[config.mk]
export PLATFORM = ihp-sg13g2
export DESIGN_NAME = dmi_initiator
export DESIGN_NICKNAME = d
export VERILOG_FILES = /design/src/rtl/dmi_pkg.sv /design/src/rtl/dmi_initiator_timeout_cnt.sv /design/src/rtl/dmi_initiator.sv
export SDC_FILE = /design/constraint.sdc
export NUM_CORES = 1
export LEC_CHECK = 0
export ABC_AREA = 1
export BUFFER_PORTS_ARGS = -buffer_cell sg13g2_buf_2
export CORE_MARGIN = 18
export CORE_UTILIZATION = 45
export DETAILED_ROUTE_END_ITERATION = 8
export HOLD_SLACK_MARGIN = 0.15
export MAX_ROUTING_LAYER = Metal4
export PLACE_DENSITY = 0.74
export SLEW_MARGIN = 20
export SYNTH_ARGS = -nofsm -noshare
export SYNTH_HDL_FRONTEND = slang
export SYNTH_SLANG_ARGS = --single-unit
[constraint.sdc]
create_clock -name i_clk -period 1.1 [get_ports i_clk]
set_input_delay 0.165 -clock i_clk [delete_from_list [all_inputs] [get_ports i_clk]]
set_output_delay 0.165 -clock i_clk [all_outputs]
set_load 0.05 [all_outputs]
[src/rtl/dmi_pkg.sv]
// Shared encodings for the DTM-side DMI initiator.
//   DMI_* : request op field carried on req_op / cmd_op
//   ST_*  : sticky status reported on res_op (matches rsp_op encoding)
//   dmi_state_e : initiator FSM states
package dmi_pkg;

  localparam logic [1:0] DMI_NOP   = 2'd0;
  localparam logic [1:0] DMI_READ  = 2'd1;
  localparam logic [1:0] DMI_WRITE = 2'd2;
  localparam logic [1:0] DMI_RSVD  = 2'd3;

  localparam logic [1:0] ST_OK     = 2'd0;
  localparam logic [1:0] ST_FAILED = 2'd2;
  localparam logic [1:0] ST_BUSY   = 2'd3;

  typedef enum logic [1:0] {
    S_IDLE = 2'd0,
    S_REQ  = 2'd1,
    S_RSP  = 2'd2
  } dmi_state_e;

endpackage

[src/rtl/dmi_initiator_timeout_cnt.sv]
// Saturating transfer-timeout counter.
//   i_clk, i_reset (async, active low)
//   i_clr     : restart count at zero (transfer accept / hard reset)
//   i_en      : count this cycle (transfer in flight)
//   o_expired : the edge closing this cycle brings the count to TIMEOUT
module dmi_timeout_cnt #(
  parameter int TIMEOUT = 1023
) (
  input  logic i_clk,
  input  logic i_reset,
  input  logic i_clr,
  input  logic i_en,
  output logic o_expired
);

  localparam int            CW     = $clog2(TIMEOUT + 1);
  localparam logic [CW-1:0] C_MAX  = CW'(TIMEOUT);
  localparam logic [CW-1:0] C_LAST = CW'(TIMEOUT - 1);

  logic [CW-1:0] r_cnt;

  always_ff @(posedge i_clk or negedge i_reset) begin
    if (!i_reset) begin
      r_cnt <= '0;
    end else if (i_clr) begin
      r_cnt <= '0;
    end else if (i_en && (r_cnt != C_MAX)) begin
      r_cnt <= r_cnt + CW'(1);
    end
  end

  // Flagged one count early so the FSM leaves on the very edge the count
  // reaches TIMEOUT, i.e. exactly TIMEOUT cycles after accept.
  assign o_expired = i_en && (r_cnt >= C_LAST);

endmodule

[src/rtl/dmi_initiator.sv]
// DTM-side DMI initiator: converts a captured JTAG dmi update into one DMI
// request, collects the response and reports it with a sticky op status.
//   i_clk, i_reset (async, active low)
//   i_cmd_strobe/op/addr/data : command from DTM update-DR
//   i_dmireset                : clear sticky status
//   i_dmihardreset            : abort transfer and clear status
//   o_req_valid/i_req_ready, o_req_addr/data/op : DMI request channel
//   i_rsp_valid/o_rsp_ready, i_rsp_data/op      : DMI response channel
//   o_res_valid/data/op : completion pulse and held last result
//   o_busy              : transfer in flight
//
// state  | meaning
// S_IDLE | no transfer; strobes evaluated against sticky status
// S_REQ  | request presented, waiting for req_ready
// S_RSP  | request taken, waiting for rsp_valid or timeout
module dmi_initiator
  import dmi_pkg::*;
#(
  parameter int ABITS   = 7,
  parameter int WID     = 32,
  parameter int TIMEOUT = 1023
) (
  input  logic             i_clk,
  input  logic             i_reset,
  input  logic             i_cmd_strobe,
  input  logic [1:0]       i_cmd_op,
  input  logic [ABITS-1:0] i_cmd_addr,
  input  logic [WID-1:0]   i_cmd_data,
  input  logic             i_dmireset,
  input  logic             i_dmihardreset,
  output logic             o_req_valid,
  input  logic             i_req_ready,
  output logic [ABITS-1:0] o_req_addr,
  output logic [WID-1:0]   o_req_data,
  output logic [1:0]       o_req_op,
  input  logic             i_rsp_valid,
  output logic             o_rsp_ready,
  input  logic [WID-1:0]   i_rsp_data,
  input  logic [1:0]       i_rsp_op,
  output logic             o_res_valid,
  output logic [WID-1:0]   o_res_data,
  output logic [1:0]       o_res_op,
  output logic             o_busy
);

  dmi_state_e       r_state;
  logic [1:0]       r_stat;
  logic [ABITS-1:0] r_req_addr;
  logic [WID-1:0]   r_req_data;
  logic [1:0]       r_req_op;
  logic             r_res_valid;
  logic [WID-1:0]   r_res_data;
  logic [1:0]       r_res_op;
  logic             r_rsp_ready;

  dmi_state_e       w_state_nxt;
  logic [1:0]       w_stat_base;
  logic [1:0]       w_stat_nxt;
  logic             w_load_cmd;
  logic             w_cnt_clr;
  logic             w_done;
  logic [WID-1:0]   w_res_data_nxt;
  logic             w_expired;

  dmi_timeout_cnt #(
    .TIMEOUT (TIMEOUT)
  ) u_timeout (
    .i_clk     (i_clk),
    .i_reset   (i_reset),
    .i_clr     (w_cnt_clr),
    .i_en      (r_state != S_IDLE),
    .o_expired (w_expired)
  );

  always_ff @(posedge i_clk or negedge i_reset) begin
    if (!i_reset) begin
      r_state <= S_IDLE;
    end else begin
      r_state <= w_state_nxt;
    end
  end

  always_comb begin
    w_state_nxt    = r_state;
    // dmireset clears first so a same-cycle strobe sees a clean status
    w_stat_base    = i_dmireset ? ST_OK : r_stat;
    w_stat_nxt     = w_stat_base;
    w_load_cmd     = 1'b0;
    w_cnt_clr      = 1'b0;
    w_done         = 1'b0;
    w_res_data_nxt = r_res_data;

    if (i_dmihardreset) begin
      w_state_nxt = S_IDLE;
      w_stat_nxt  = ST_OK;
      w_cnt_clr   = 1'b1;
    end else begin
      case (r_state)
        S_IDLE: begin
          if (i_cmd_strobe && (w_stat_base == ST_OK)) begin
            if ((i_cmd_op == DMI_READ) || (i_cmd_op == DMI_WRITE)) begin
              w_state_nxt = S_REQ;
              w_load_cmd  = 1'b1;
              w_cnt_clr   = 1'b1;
            end else if (i_cmd_op == DMI_RSVD) begin
              w_stat_nxt = ST_FAILED;
            end
          end
        end
        S_REQ, S_RSP: begin
          if (i_cmd_strobe) begin
            w_stat_nxt = ST_BUSY;
          end
          // A response arriving on the timeout edge still wins.
          if ((r_state == S_RSP) && i_rsp_valid) begin
            w_state_nxt    = S_IDLE;
            w_done         = 1'b1;
            w_res_data_nxt = (r_req_op == DMI_READ) ? i_rsp_data : '0;
            if (w_stat_nxt == ST_OK) begin
              w_stat_nxt = i_rsp_op;
            end
          end else if (w_expired) begin
            w_state_nxt    = S_IDLE;
            w_done         = 1'b1;
            w_res_data_nxt = '0;
            if (w_stat_nxt == ST_OK) begin
              w_stat_nxt = ST_FAILED;
            end
          end else if ((r_state == S_REQ) && i_req_ready) begin
            w_state_nxt = S_RSP;
          end
        end
        default: begin
          w_state_nxt = S_IDLE;
        end
      endcase
    end
  end

  always_ff @(posedge i_clk or negedge i_reset) begin
    if (!i_reset) begin
      r_stat      <= ST_OK;
      r_req_addr  <= '0;
      r_req_data  <= '0;
      r_req_op    <= DMI_NOP;
      r_res_valid <= 1'b0;
      r_res_data  <= '0;
      r_res_op    <= ST_OK;
      r_rsp_ready <= 1'b0;
    end else begin
      r_rsp_ready <= 1'b1;
      r_stat      <= w_stat_nxt;
      r_res_valid <= w_done;
      if (w_load_cmd) begin
        r_req_addr <= i_cmd_addr;
        r_req_data <= i_cmd_data;
        r_req_op   <= i_cmd_op;
      end
      if (w_done) begin
        r_res_data <= w_res_data_nxt;
        r_res_op   <= w_stat_nxt;
      end
    end
  end

  assign o_req_valid = (r_state == S_REQ);
  assign o_req_addr  = r_req_addr;
  assign o_req_data  = r_req_data;
  assign o_req_op    = r_req_op;
  assign o_rsp_ready = r_rsp_ready;
  assign o_res_valid = r_res_valid;
  assign o_res_data  = r_res_data;
  assign o_res_op    = r_res_op;
  assign o_busy      = (r_state != S_IDLE);

endmodule
==> flow_metrics.env, run 1 <==
export IMPL_nWellTaps=0
export IMPL_slew_violations=0
export IMPL_root_buffer="buf_4"
export IMPL_cts_tree="built"
export IMPL_critPathMaxFanout=8
export IMPL_synthesis_nets=517
export IMPL_worst_pin_slew_ns=0.229
export IMPL_die_y_um=164
export IMPL_synthMuxAreaShare_pct=0
export IMPL_cp_end_kind="flip-flop"
export IMPL_initial_core_util_pct=46.5
export IMPL_final_area_um2=11600
export IMPL_violations="max-fanout violations, negative setup slack"
export IMPL_skew_ns=0.00639
export IMPL_htreeDepth=4
export IMPL_hold_violations=0
export IMPL_drive_gt1_share_pct=38.8
export IMPL_grt_max_degree=17
export IMPL_clock_latency_ns=0.33
export IMPL_syn_inst=435
export IMPL_intPower_mw=8.12
export IMPL_final_cells=768
export IMPL_p_switching_mw=3.59
export IMPL_synth_avg_cell_area_um2=17.0
export IMPL_via_per_inst=5.36
export IMPL_pwr_share_comb_pct=32.8
export IMPL_synthDistinctLibCells=23
export IMPL_switching_share_pct=30.7
export IMPL_finish_net_count=847
export IMPL_fin_crit_ns=1.17
export IMPL_yosysSeqAreaShare_pct=60.2
export IMPL_antenna_found_initial=0
export IMPL_grt_pass1_vias=4013
export IMPL_finalHoldWorstSlack_ns=0.171
export IMPL_synth_comb_area_leader="simple AND/OR/NAND/NOR gates"
export IMPL_synth_simple_area_share_pct=19.1
export IMPL_maxCapViolations=0
export IMPL_status="complete, but fails checks"
export IMPL_power_frac_seq_pct=50.8
export IMPL_clkTransAtPathRegs_ns=0.03
export IMPL_wl_per_cell_um=26.4
export IMPL_cp_cell_sequence="nor2_2 > buf_2 > nand3_1 > nor2_2 > buf_8 > buf_1 > nand2_1 > o21ai_1"
export IMPL_ant_nets=0
export IMPL_cpPeakStageDelay_ns=0.21
export IMPL_reg2reg_slack_ns=-0.07
export IMPL_hold_class="primary input to flip-flop"
export IMPL_clkPwrFrac_pct=16.4
export IMPL_p_leak_nw=387
export IMPL_worst_setup_path_type="flip-flop to flip-flop"
export IMPL_post_dp_cell_area_um2=9210
export IMPL_drv_fanout=1
export IMPL_max_freq_mhz=853
export IMPL_final_util_pct=73.0
export IMPL_dieArea_um2=27000
export IMPL_setup_viol=34
export IMPL_startpoint_type="flip-flop"
export IMPL_worstPathRequired_ns=1.30
export IMPL_drt_iter0_drc=231
export IMPL_grt_first_pass_wirelength_um=28300
export IMPL_worst_path_max_delay_cell="dfrbpq_2"
export IMPL_numPortBuffers=160
export IMPL_peakVddDrop_mv=27.3
export IMPL_crit_arrival_ns=1.37
export IMPL_fin_crit_sh_pct=107
export IMPL_pin_count=161
export IMPL_pre_cts_slack_ns=-0.0794
export IMPL_route_final_wire_length_um=20200
export IMPL_drc=0
export IMPL_grt_setup_unrepaired="true"
export IMPL_synthesis_area_um2=7400
export IMPL_grt_usage_pct=13.1
export IMPL_clkSinkCount=91
export IMPL_die_w_um=164
export IMPL_num_fill_cells=655
export IMPL_yosysWarnings=1
export IMPL_grt_overflow_total=0
export IMPL_vias=4120
export IMPL_drt_first_pass_iters=4
export IMPL_area_growth_pct=57.1
export IMPL_cts_buffer_depth=2
export IMPL_synth_xor_area_share_pct=0.588
export IMPL_crit_top_cell="nor2_2"
export IMPL_gp_congestion=0.686
export IMPL_dpl_hpwl_um=13200
export IMPL_synth_compound_area_share_pct=11.2
export IMPL_cts_buffers=17
export IMPL_core_um2=15900
export IMPL_row_count=33
export IMPL_relSlewSlack_pct=90.9
export IMPL_power_density_nw_per_um2=1010
export IMPL_n_antenna_cell=0
export IMPL_synth_seq_cells=91
export IMPL_dp_cells=651
export IMPL_setup_ws_ns=-0.0729
==> power by group through the flow <==
| stage | registers [mW] | clock network [mW] | logic [mW] |
|---|---|---|---|
| 5_1_grt | 6.01 | 2.07 | 4.06 |
| 3_5_place_dp | 5.95 | 0 | 3.25 |
| 6_report | 5.95 | 1.92 | 3.85 |
| 2_1_floorplan | 7.19 | 0 | 0.871 |
| 3_3_place_gp | 5.94 | 0 | 3.21 |
| 4_1_cts | 5.91 | 1.95 | 3.46 |
==> flip-flops by register name, indices dropped and copies added (netlist names) <==
| name | flops |
|---|---|
| o_req_addr | 7 |
| o_req_data | 32 |
| o_req_op | 2 |
| o_res_data | 32 |
| o_res_op | 2 |
| o_res_valid | 1 |
| o_rsp_ready | 1 |
| r_stat | 2 |
| r_state | 2 |
| u_timeout.r_cnt | 10 |
==> placed cells by master, fill, tap and decap left out, types with 11 or more instances in the layout <==
cell,synthesis,final
nand2_2,22,49
a21oi_1,12,11
dlygate4sd3_1,0,75
nand2_1,108,81
inv_1,55,55
dfrbpq_1,91,88
buf_2,6,175
buf_8,11,38
o21ai_1,77,77
buf_1,1,45
==> area by class of cell <==
| cell class | count | area (µm²) | area share, % |
|---|---|---|---|
| timing repair buffer | 330 | 4000 | 34.4 |
| sequential | 91 | 4460 | 38.4 |
| clock buffer | 17 | 392 | 3.37 |
| clock inverter | 5 | 27.2 | 0.234 |
| inverter | 56 | 323 | 2.78 |
| multi-input combinational | 268 | 2420 | 20.8 |
| tie | 1 | 7.26 | 0.0624 |
==> worst max-delay path, delay by kind of cell (launching register included) <==
family,cells,cell delay [ns]
AND/OR/NAND/NOR,4,0.44
buffers and inverters,3,0.34
flip-flops,1,0.21
AO/OA/AOI/OAI,1,0.06
==> cells in the mapped netlist <==
cell type	count	area [µm²]
nand2_1	108	784
xnor2_1	1	14.5
buf_8	11	259
inv_4	1	10.9
nor2b_1	6	54.4
dfrbpq_1	91	4460
nor3_2	1	16.3
tiehi	1	7.26
buf_4	1	14.5
xor2_1	2	29.0
nor2_1	14	102
a21oi_1	12	109
nor3_1	6	54.4
o21ai_1	77	699
nand4_1	1	10.9
nand2_2	22	240
buf_2	6	54.4
a21o_1	2	25.4
buf_1	1	7.26
nor2_2	5	54.4
inv_1	55	299
nand3_1	8	72.6
and2_1	3	27.2
==> final timing paths <==
| path | end | startpoint | cells after the start |
|---|---|---|---|
| min reg2reg | o_res_data[21] | o_res_data[21] | 2 |
| max in group asynchronous | o_res_data[23] | i_reset | 4 |
| max | o_req_data[12] | r_state[0] | 8 |
| min | o_res_op[1] | i_rsp_op[1] | 5 |
| max reg2reg | o_req_data[12] | r_state[0] | 8 |
| min in group asynchronous | o_req_data[30] | i_reset | 2 |
==> through the flow <==
step           setup TNS (ns)  power [mW]
2_1_floorplan               0        8.06
5_1_grt                 -5.72        12.1
4_1_cts                     0        11.3
6_report               -0.773        11.7
3_3_place_gp           -0.537        9.15
3_5_place_dp            -2.28        9.20
==> layer usage <==
layer / wire length [µm] / part of all wire [%] / track usage (%) / up-vias
Metal3: 7850 / 39 / 13.3 / 140
Metal4: 740 / 3.7 / 0.0682 / 0
Metal5: 0 / 0 / - / -
Metal2: 11700 / 58 / 25.7 / 1868
Metal1: - / - / - / 2112
==> repair_timing <==
action / CTS / global route
setup endpoints to repair: 34 / 89
hold buffers: 75 / 0
setup buffers: 4 / 17
endpoints found under the hold margin: 82 / 0
gates resized for setup: 9 / 96
pin swaps: 2 / 27
==> kinds of logic after synthesis <==
| logic type | count (synthesis) |
|---|---|
| simple gates | 174 |
| compound gates | 91 |
| flops | 91 |
| buf+inv | 75 |
| xor+xnor | 3 |
| other cells | 1 |
(Power assumes the default switching activity.)
==> run 2: changes to the inputs <==
--- a/config.mk
+++ b/config.mk
@@ -7,12 +7,13 @@
 export LEC_CHECK = 0
 export ABC_AREA = 1
 export BUFFER_PORTS_ARGS = -buffer_cell sg13g2_buf_2
+export CORE_ASPECT_RATIO = 0.7
 export CORE_MARGIN = 18
 export CORE_UTILIZATION = 45
 export DETAILED_ROUTE_END_ITERATION = 8
 export HOLD_SLACK_MARGIN = 0.15
 export MAX_ROUTING_LAYER = Metal4
-export PLACE_DENSITY = 0.74
+export PLACE_DENSITY = 0.83
 export SLEW_MARGIN = 20
 export SYNTH_ARGS = -nofsm -noshare
 export SYNTH_HDL_FRONTEND = slang
==> run 2 against run 1 <==
  * The flow still finishes with violations (max-fanout violations, negative setup slack)
  * Fmax up 2.6%
  * Cell count decreased by 1.4%
  * Count of clock-buffer cells in the layout unchanged
  * First-iteration DRC count is 45% higher
  * Non-clock buffer count is 11 lower
  * Routed wire length is essentially flat
  * Register-to-register slack improved by 0.03 ns
  * Largest power group unchanged
==> flow_metrics.env, run 2 (synthesis gave the netlist of run 1 again) <==
export IMPL_cpPeakStageDelay_ns=0.17
export IMPL_grt_first_pass_wirelength_um=29300
export IMPL_power_density_nw_per_um2=1100
export IMPL_htreeDepth=4
export IMPL_drc=0
export IMPL_vias=4150
export IMPL_via_per_inst=5.48
export IMPL_hold_violations=0
export IMPL_numPortBuffers=160
export IMPL_hold_depth=4
export IMPL_slew_violations=0
export IMPL_die_w_um=189
export IMPL_cp_depth=10
export IMPL_wl_per_cell_um=26.7
export IMPL_p_leak_nw=401
export IMPL_critPathMaxFanout=7
export IMPL_fin_crit_sh_pct=104
export IMPL_reg2reg_from="r_stat[0]"
export IMPL_post_dp_cell_area_um2=9210
export IMPL_pin_count=161
export IMPL_num_fill_cells=664
export IMPL_p_total_mw=12.9
export IMPL_grt_pass1_vias=4048
export IMPL_setup_viol=4
export IMPL_initial_core_util_pct=45.8
export IMPL_drt_first_pass_iters=4
export IMPL_n_antenna_cell=0
export IMPL_reg2reg_slack_ns=-0.04
export IMPL_grt_setup_unrepaired="true"
export IMPL_crit_arrival_ns=1.31
export IMPL_crit_buf_inv=3
export IMPL_cpLargestDelayFamily="simple AND/OR/NAND/NOR gates"
export IMPL_nWellTaps=0
export IMPL_route_final_wire_length_um=20200
export IMPL_crit_top_cell="nand2_2"
export IMPL_cts_buffers=17
export IMPL_relSlewSlack_pct=91.5
export IMPL_clock_latency_ns=0.30
export IMPL_ant_nets=0
export IMPL_row_count=28
export IMPL_drive_gt1_share_pct=37.6
export IMPL_clkTransAtPathRegs_ns=0.03
export IMPL_finish_net_count=836
export IMPL_status="complete, but fails checks"
export IMPL_drt_iter0_drc=335
export IMPL_core_um2=16200
export IMPL_hold_end="r_stat[0]"
export IMPL_layout_commonest_cell="buf_2"
export IMPL_violations="max-fanout violations, negative setup slack"
export IMPL_grt_max_degree=17
export IMPL_dpl_hpwl_um=13400
export IMPL_gp_congestion=0.747
export IMPL_cp_cell_sequence="nand2_2 > nand2_2 > nor2_2 > nand3_1 > nor2_2 > buf_8 > buf_1 > buf_2 > nand2_2 > o21ai_1"
export IMPL_skew_ns=0.00968
export IMPL_area_growth_pct=58.8
export IMPL_grt_overflow_total=0
export IMPL_die_y_um=143
export IMPL_startpoint_type="flip-flop"
export IMPL_clkSinkCount=91
export IMPL_maxCapViolations=0
export IMPL_fin_crit_ns=1.14
export IMPL_worst_setup_path_type="flip-flop to flip-flop"
export IMPL_peakVddDrop_mv=17.4
export IMPL_holdCritStartpoint="i_cmd_strobe"
export IMPL_dieArea_um2=27100
export IMPL_antenna_found_initial=0
export IMPL_max_freq_mhz=875
export IMPL_cp_end_kind="flip-flop"
export IMPL_regToRegEndpoint="o_req_data[16]"
export IMPL_setup_ws_ns=-0.0428
export IMPL_cts_buffer_depth=2
export IMPL_drv_fanout=1
export IMPL_worstPathRequired_ns=1.26
export IMPL_worst_pin_slew_ns=0.213
export IMPL_hold_class="primary input to flip-flop"
export IMPL_grt_usage_pct=13.7
export IMPL_cts_tree="built"
export IMPL_mostFrequentLayoutCells="buf_2, nand2_1, dfrbpq_1, o21ai_1, dlygate4sd3_1"
export IMPL_worst_path_max_delay_cell="dfrbpq_1"
export IMPL_ff2ff_path_depth=10
export IMPL_root_buffer="buf_8"
export IMPL_final_area_um2=11800
[run 2: metrics by stage]
stage	cells	hold slack, ns	worst slack [ns]	util (%)	setup TNS [ns]
after floorplan	435	0.237	0.0497	-	0
final	757	0.175	-0.0428	72.8	-0.0845
after global placement	644	0.272	-0.0194	57.0	-0.213
after global routing	757	0.196	-0.0993	72.8	-3.00
after CTS	744	0.154	-0.00713	69.7	-0.00713
after detailed placement	644	0.282	-0.0553	57.0	-1.10
[run 2: worst max path at each step]
stage	start	endpoint	slack, ns
2_1_floorplan	r_state[0]	r_state[0]	0.05
3_3_place_gp	i_dmireset	o_req_op[0]	-0.02
3_5_place_dp	r_state[0]	o_res_data[23]	-0.06
4_1_cts	r_state[0]	r_state[1]	-0.007
5_1_grt	r_state[0]	o_req_data[16]	-0.1
6_report	r_stat[0]	o_req_data[16]	-0.04
[run 2: final cells by class]
class                           count  area (µm²)  share of cell area [%]
Tie cell                            1        7.26                  0.0617
Clock buffer                       17         749                    6.38
Multi-Input combinational cell    268        2380                    20.2
Timing Repair Buffer              319        3800                    32.3
Clock inverter                      5        27.2                   0.232
Inverter                           56         319                    2.72
Sequential cell                    91        4470                    38.0
[run 2: where the power goes]
part,switching (mW),internal [mW],total [mW]
logic,2.43,1.30,3.73
registers,0.315,5.65,5.96
clock network,1.01,2.19,3.20
total,3.76,9.14,12.9
[run 2: routing by layer]
layer   vias to the layer above  routed length [µm]  track usage [%]
Metal1                     2082                   -                -
Metal2                     1933               10800             25.3
Metal3                      135                8740             14.9
Metal4                        0                 740            0.311
Metal5                        -                   0                -
[run 2: what timing repair did]
item                                   CTS  global route
setup buffers                            6            16
endpoints found under the hold margin   73             3
gates cloned                             0             0
gates resized for setup                 11            69
pin swaps                                2            44
hold buffers                            72             1
setup endpoints to repair               34            82
[run 2: worst min-delay path, delay by kind of cell]
kind	cells	cell delay [ns]
AO/OA/AOI/OAI	2	0.12
buffers and inverters	1	0.07
AND/OR/NAND/NOR	1	0.07
==> run 3: changes to the inputs <==
==> constraint.sdc (replaced) <==
create_clock -name i_clk -period 1.3 [get_ports i_clk]
set_input_delay 0.195 -clock i_clk [delete_from_list [all_inputs] [get_ports i_clk]]
set_output_delay 0.195 -clock i_clk [all_outputs]
set_load 0.05 [all_outputs]
==> run 3 against run 2 <==
  * The run ends with max-fanout violations unresolved
  * Critical path depth fell by 1
  * Routed wire length fell by 3.7%
  * Sequential power fell by 15%
  * Via count fell by 3.2%
  * Count of clock-buffer cells in the layout did not move
  * First-iteration DRC count rose by 5.7%
  * Non-clock buffer count fell by 25
  * Largest cell class unchanged
  * Highest routed layer unchanged
==> flow_metrics.env, run 3 (synthesis gave the netlist of run 1 again) <==
export IMPL_initial_core_util_pct=45.8
export IMPL_via_per_inst=5.49
export IMPL_finalHoldWorstSlack_ns=0.155
export IMPL_finish_net_count=811
export IMPL_cts_buffer_depth=2
export IMPL_clkTransAtPathRegs_ns=0.03
export IMPL_ant_nets=0
export IMPL_htreeDepth=4
export IMPL_top_layer="Metal4"
export IMPL_grt_setup_unrepaired="true"
export IMPL_ff2ff_path_depth=8
export IMPL_skew_ns=0.00663
export IMPL_root_buffer="buf_8"
export IMPL_vias=4018
export IMPL_route_final_wire_length_um=19500
export IMPL_worst_setup_path_type="primary input to flip-flop"
export IMPL_final_util_pct=68.7
export IMPL_maxCapViolations=0
export IMPL_clkPwrFrac_pct=25.2
export IMPL_nWellTaps=0
export IMPL_pwr_share_comb_pct=27.4
export IMPL_intPower_mw=7.55
export IMPL_grt_overflow_total=0
export IMPL_grt_pass1_vias=4120
export IMPL_power_density_nw_per_um2=961
export IMPL_drc=0
export IMPL_grt_max_degree=17
export IMPL_die_w_um=189
export IMPL_area_growth_pct=49.8
export IMPL_relSlewSlack_pct=90.9
export IMPL_critPathMaxFanout=8
export IMPL_peakVddDrop_mv=13.9
export IMPL_drt_iter0_drc=354
export IMPL_worstPathRequired_ns=1.45
export IMPL_drt_first_pass_iters=4
export IMPL_worst_pin_slew_ns=0.228
export IMPL_gp_congestion=0.756
export IMPL_layout_commonest_cell="buf_2"
export IMPL_numPortBuffers=160
export IMPL_hold_class="primary input to asynchronous set/reset pin"
export IMPL_row_count=28
export IMPL_setup_viol=0
export IMPL_hold_violations=0
export IMPL_num_fill_cells=712
export IMPL_cp_end_kind="flip-flop"
export IMPL_fin_crit_ns=1.25
export IMPL_grt_usage_pct=13.5
export IMPL_cts_tree="built"
export IMPL_violations="max-fanout violations"
export IMPL_clkSinkCount=91
export IMPL_pin_count=161
export IMPL_slew_violations=0
export IMPL_drive_gt1_share_pct=32.0
export IMPL_max_freq_mhz=799
export IMPL_crit_arrival_ns=1.40
export IMPL_startpoint_type="primary input"
export IMPL_p_leak_nw=422
export IMPL_antenna_found_initial=0
export IMPL_die_y_um=143
export IMPL_power_frac_seq_pct=47.4
export IMPL_status="complete, but fails checks"
export IMPL_core_um2=16200
export IMPL_wl_per_cell_um=26.6
export IMPL_n_antenna_cell=0
export IMPL_reg2reg_from="r_state[0]"
export IMPL_regToRegEndpoint="o_res_data[11]"
export IMPL_fin_crit_sh_pct=96.3
export IMPL_clock_latency_ns=0.29
export IMPL_p_switching_mw=3.11
export IMPL_wl_metal3_um=8560
export IMPL_switching_share_pct=29.2
export IMPL_reg2reg_slack_ns=0.13
export IMPL_cts_buffers=17
export IMPL_mostFrequentLayoutCells="buf_2, nand2_1, dfrbpq_1, o21ai_1, dlygate4sd3_1"
export IMPL_grt_first_pass_wirelength_um=29000
export IMPL_dieArea_um2=27100
export IMPL_dpl_hpwl_um=13900
export IMPL_metal2_length_um=10200
export IMPL_drv_fanout=1
export IMPL_metal4RoutedLength_um=703
run 3: cell count changes in the layout (fill, tap and decap cells not counted), sizes merged:
cell / delta
buf: -24
dlygate4sd3: -1
run 3: timing repair:
| action | CTS | global route |
|---|---|---|
| setup buffers | 0 | 7 |
| endpoints found under the setup margin | 0 | 46 |
| hold buffers | 72 | 0 |
| gates resized for setup | 0 | 6 |
| endpoints found under the hold margin | 73 | 0 |
run 3: through the flow:
stage          setup slack [ns]  cells  cell area (µm²)  setup TNS [ns]  power, mW
6_report                 0.0479    732            11100               0       10.7
5_1_grt                 -0.0154    732            11100         -0.0460       11.0
4_1_cts                  0.0245    725            11000               0       10.6
3_5_place_dp             0.0116    631             9070               0       7.78
3_3_place_gp             0.0698    631             9070               0       7.68
2_1_floorplan             0.250    435             7400               0       6.82
run 3: final cells by class:
cell class                 instances  area, µm²  area share, %
sequential                        91       4460           40.2
multi-input combinational        268       2290           20.7
tie                                1       7.26         0.0654
inverter                          56        310           2.80
timing repair buffer             294       3240           29.2
clock buffer                      17        749           6.76
clock inverter                     5       27.2          0.245
run 3: power by group through the flow:
stage                     combinational (mW)  sequential (mW)  clock [mW]
after CTS                               2.88             5.04        2.73
after global placement                  2.65             5.03           0
after global routing                    3.08             5.10        2.83
final                                   2.92             5.05        2.69
after floorplan                        0.737             6.08           0
after detailed placement                2.72             5.06           0
run 3: worst max-delay path by stage:
stage | startpoint | slack, ns | cells past startpoint | endpoint
floorplan | r_state[0] | 0.25 | 7 | r_state[0]
global placement | i_dmireset | 0.07 | 11 | o_req_data[25]
detailed placement | i_dmireset | 0.01 | 11 | o_req_data[20]
CTS | i_cmd_op[0] | 0.02 | 9 | o_req_data[20]
global route | i_cmd_op[0] | -0.02 | 9 | o_req_data[19]
finish | i_cmd_op[0] | 0.05 | 9 | o_req_data[11]
run 3: critical path: stages:
cell	delay, ns
dlygate4sd3_1	0.34
buf_2	0.10
xor2_1	0.13
nand3_1	0.12
nor2_2	0.12
buf_4	0.14
buf_2	0.12
nand2_1	0.08
o21ai_1	0.07
run 3: routing by layer:
| metal | up-vias | track usage [%] |
|---|---|---|
| Metal1 | 2033 | - |
| Metal2 | 1854 | 25.1 |
| Metal3 | 131 | 14.9 |
| Metal4 | 0 | 0 |
| Metal5 | - | - |
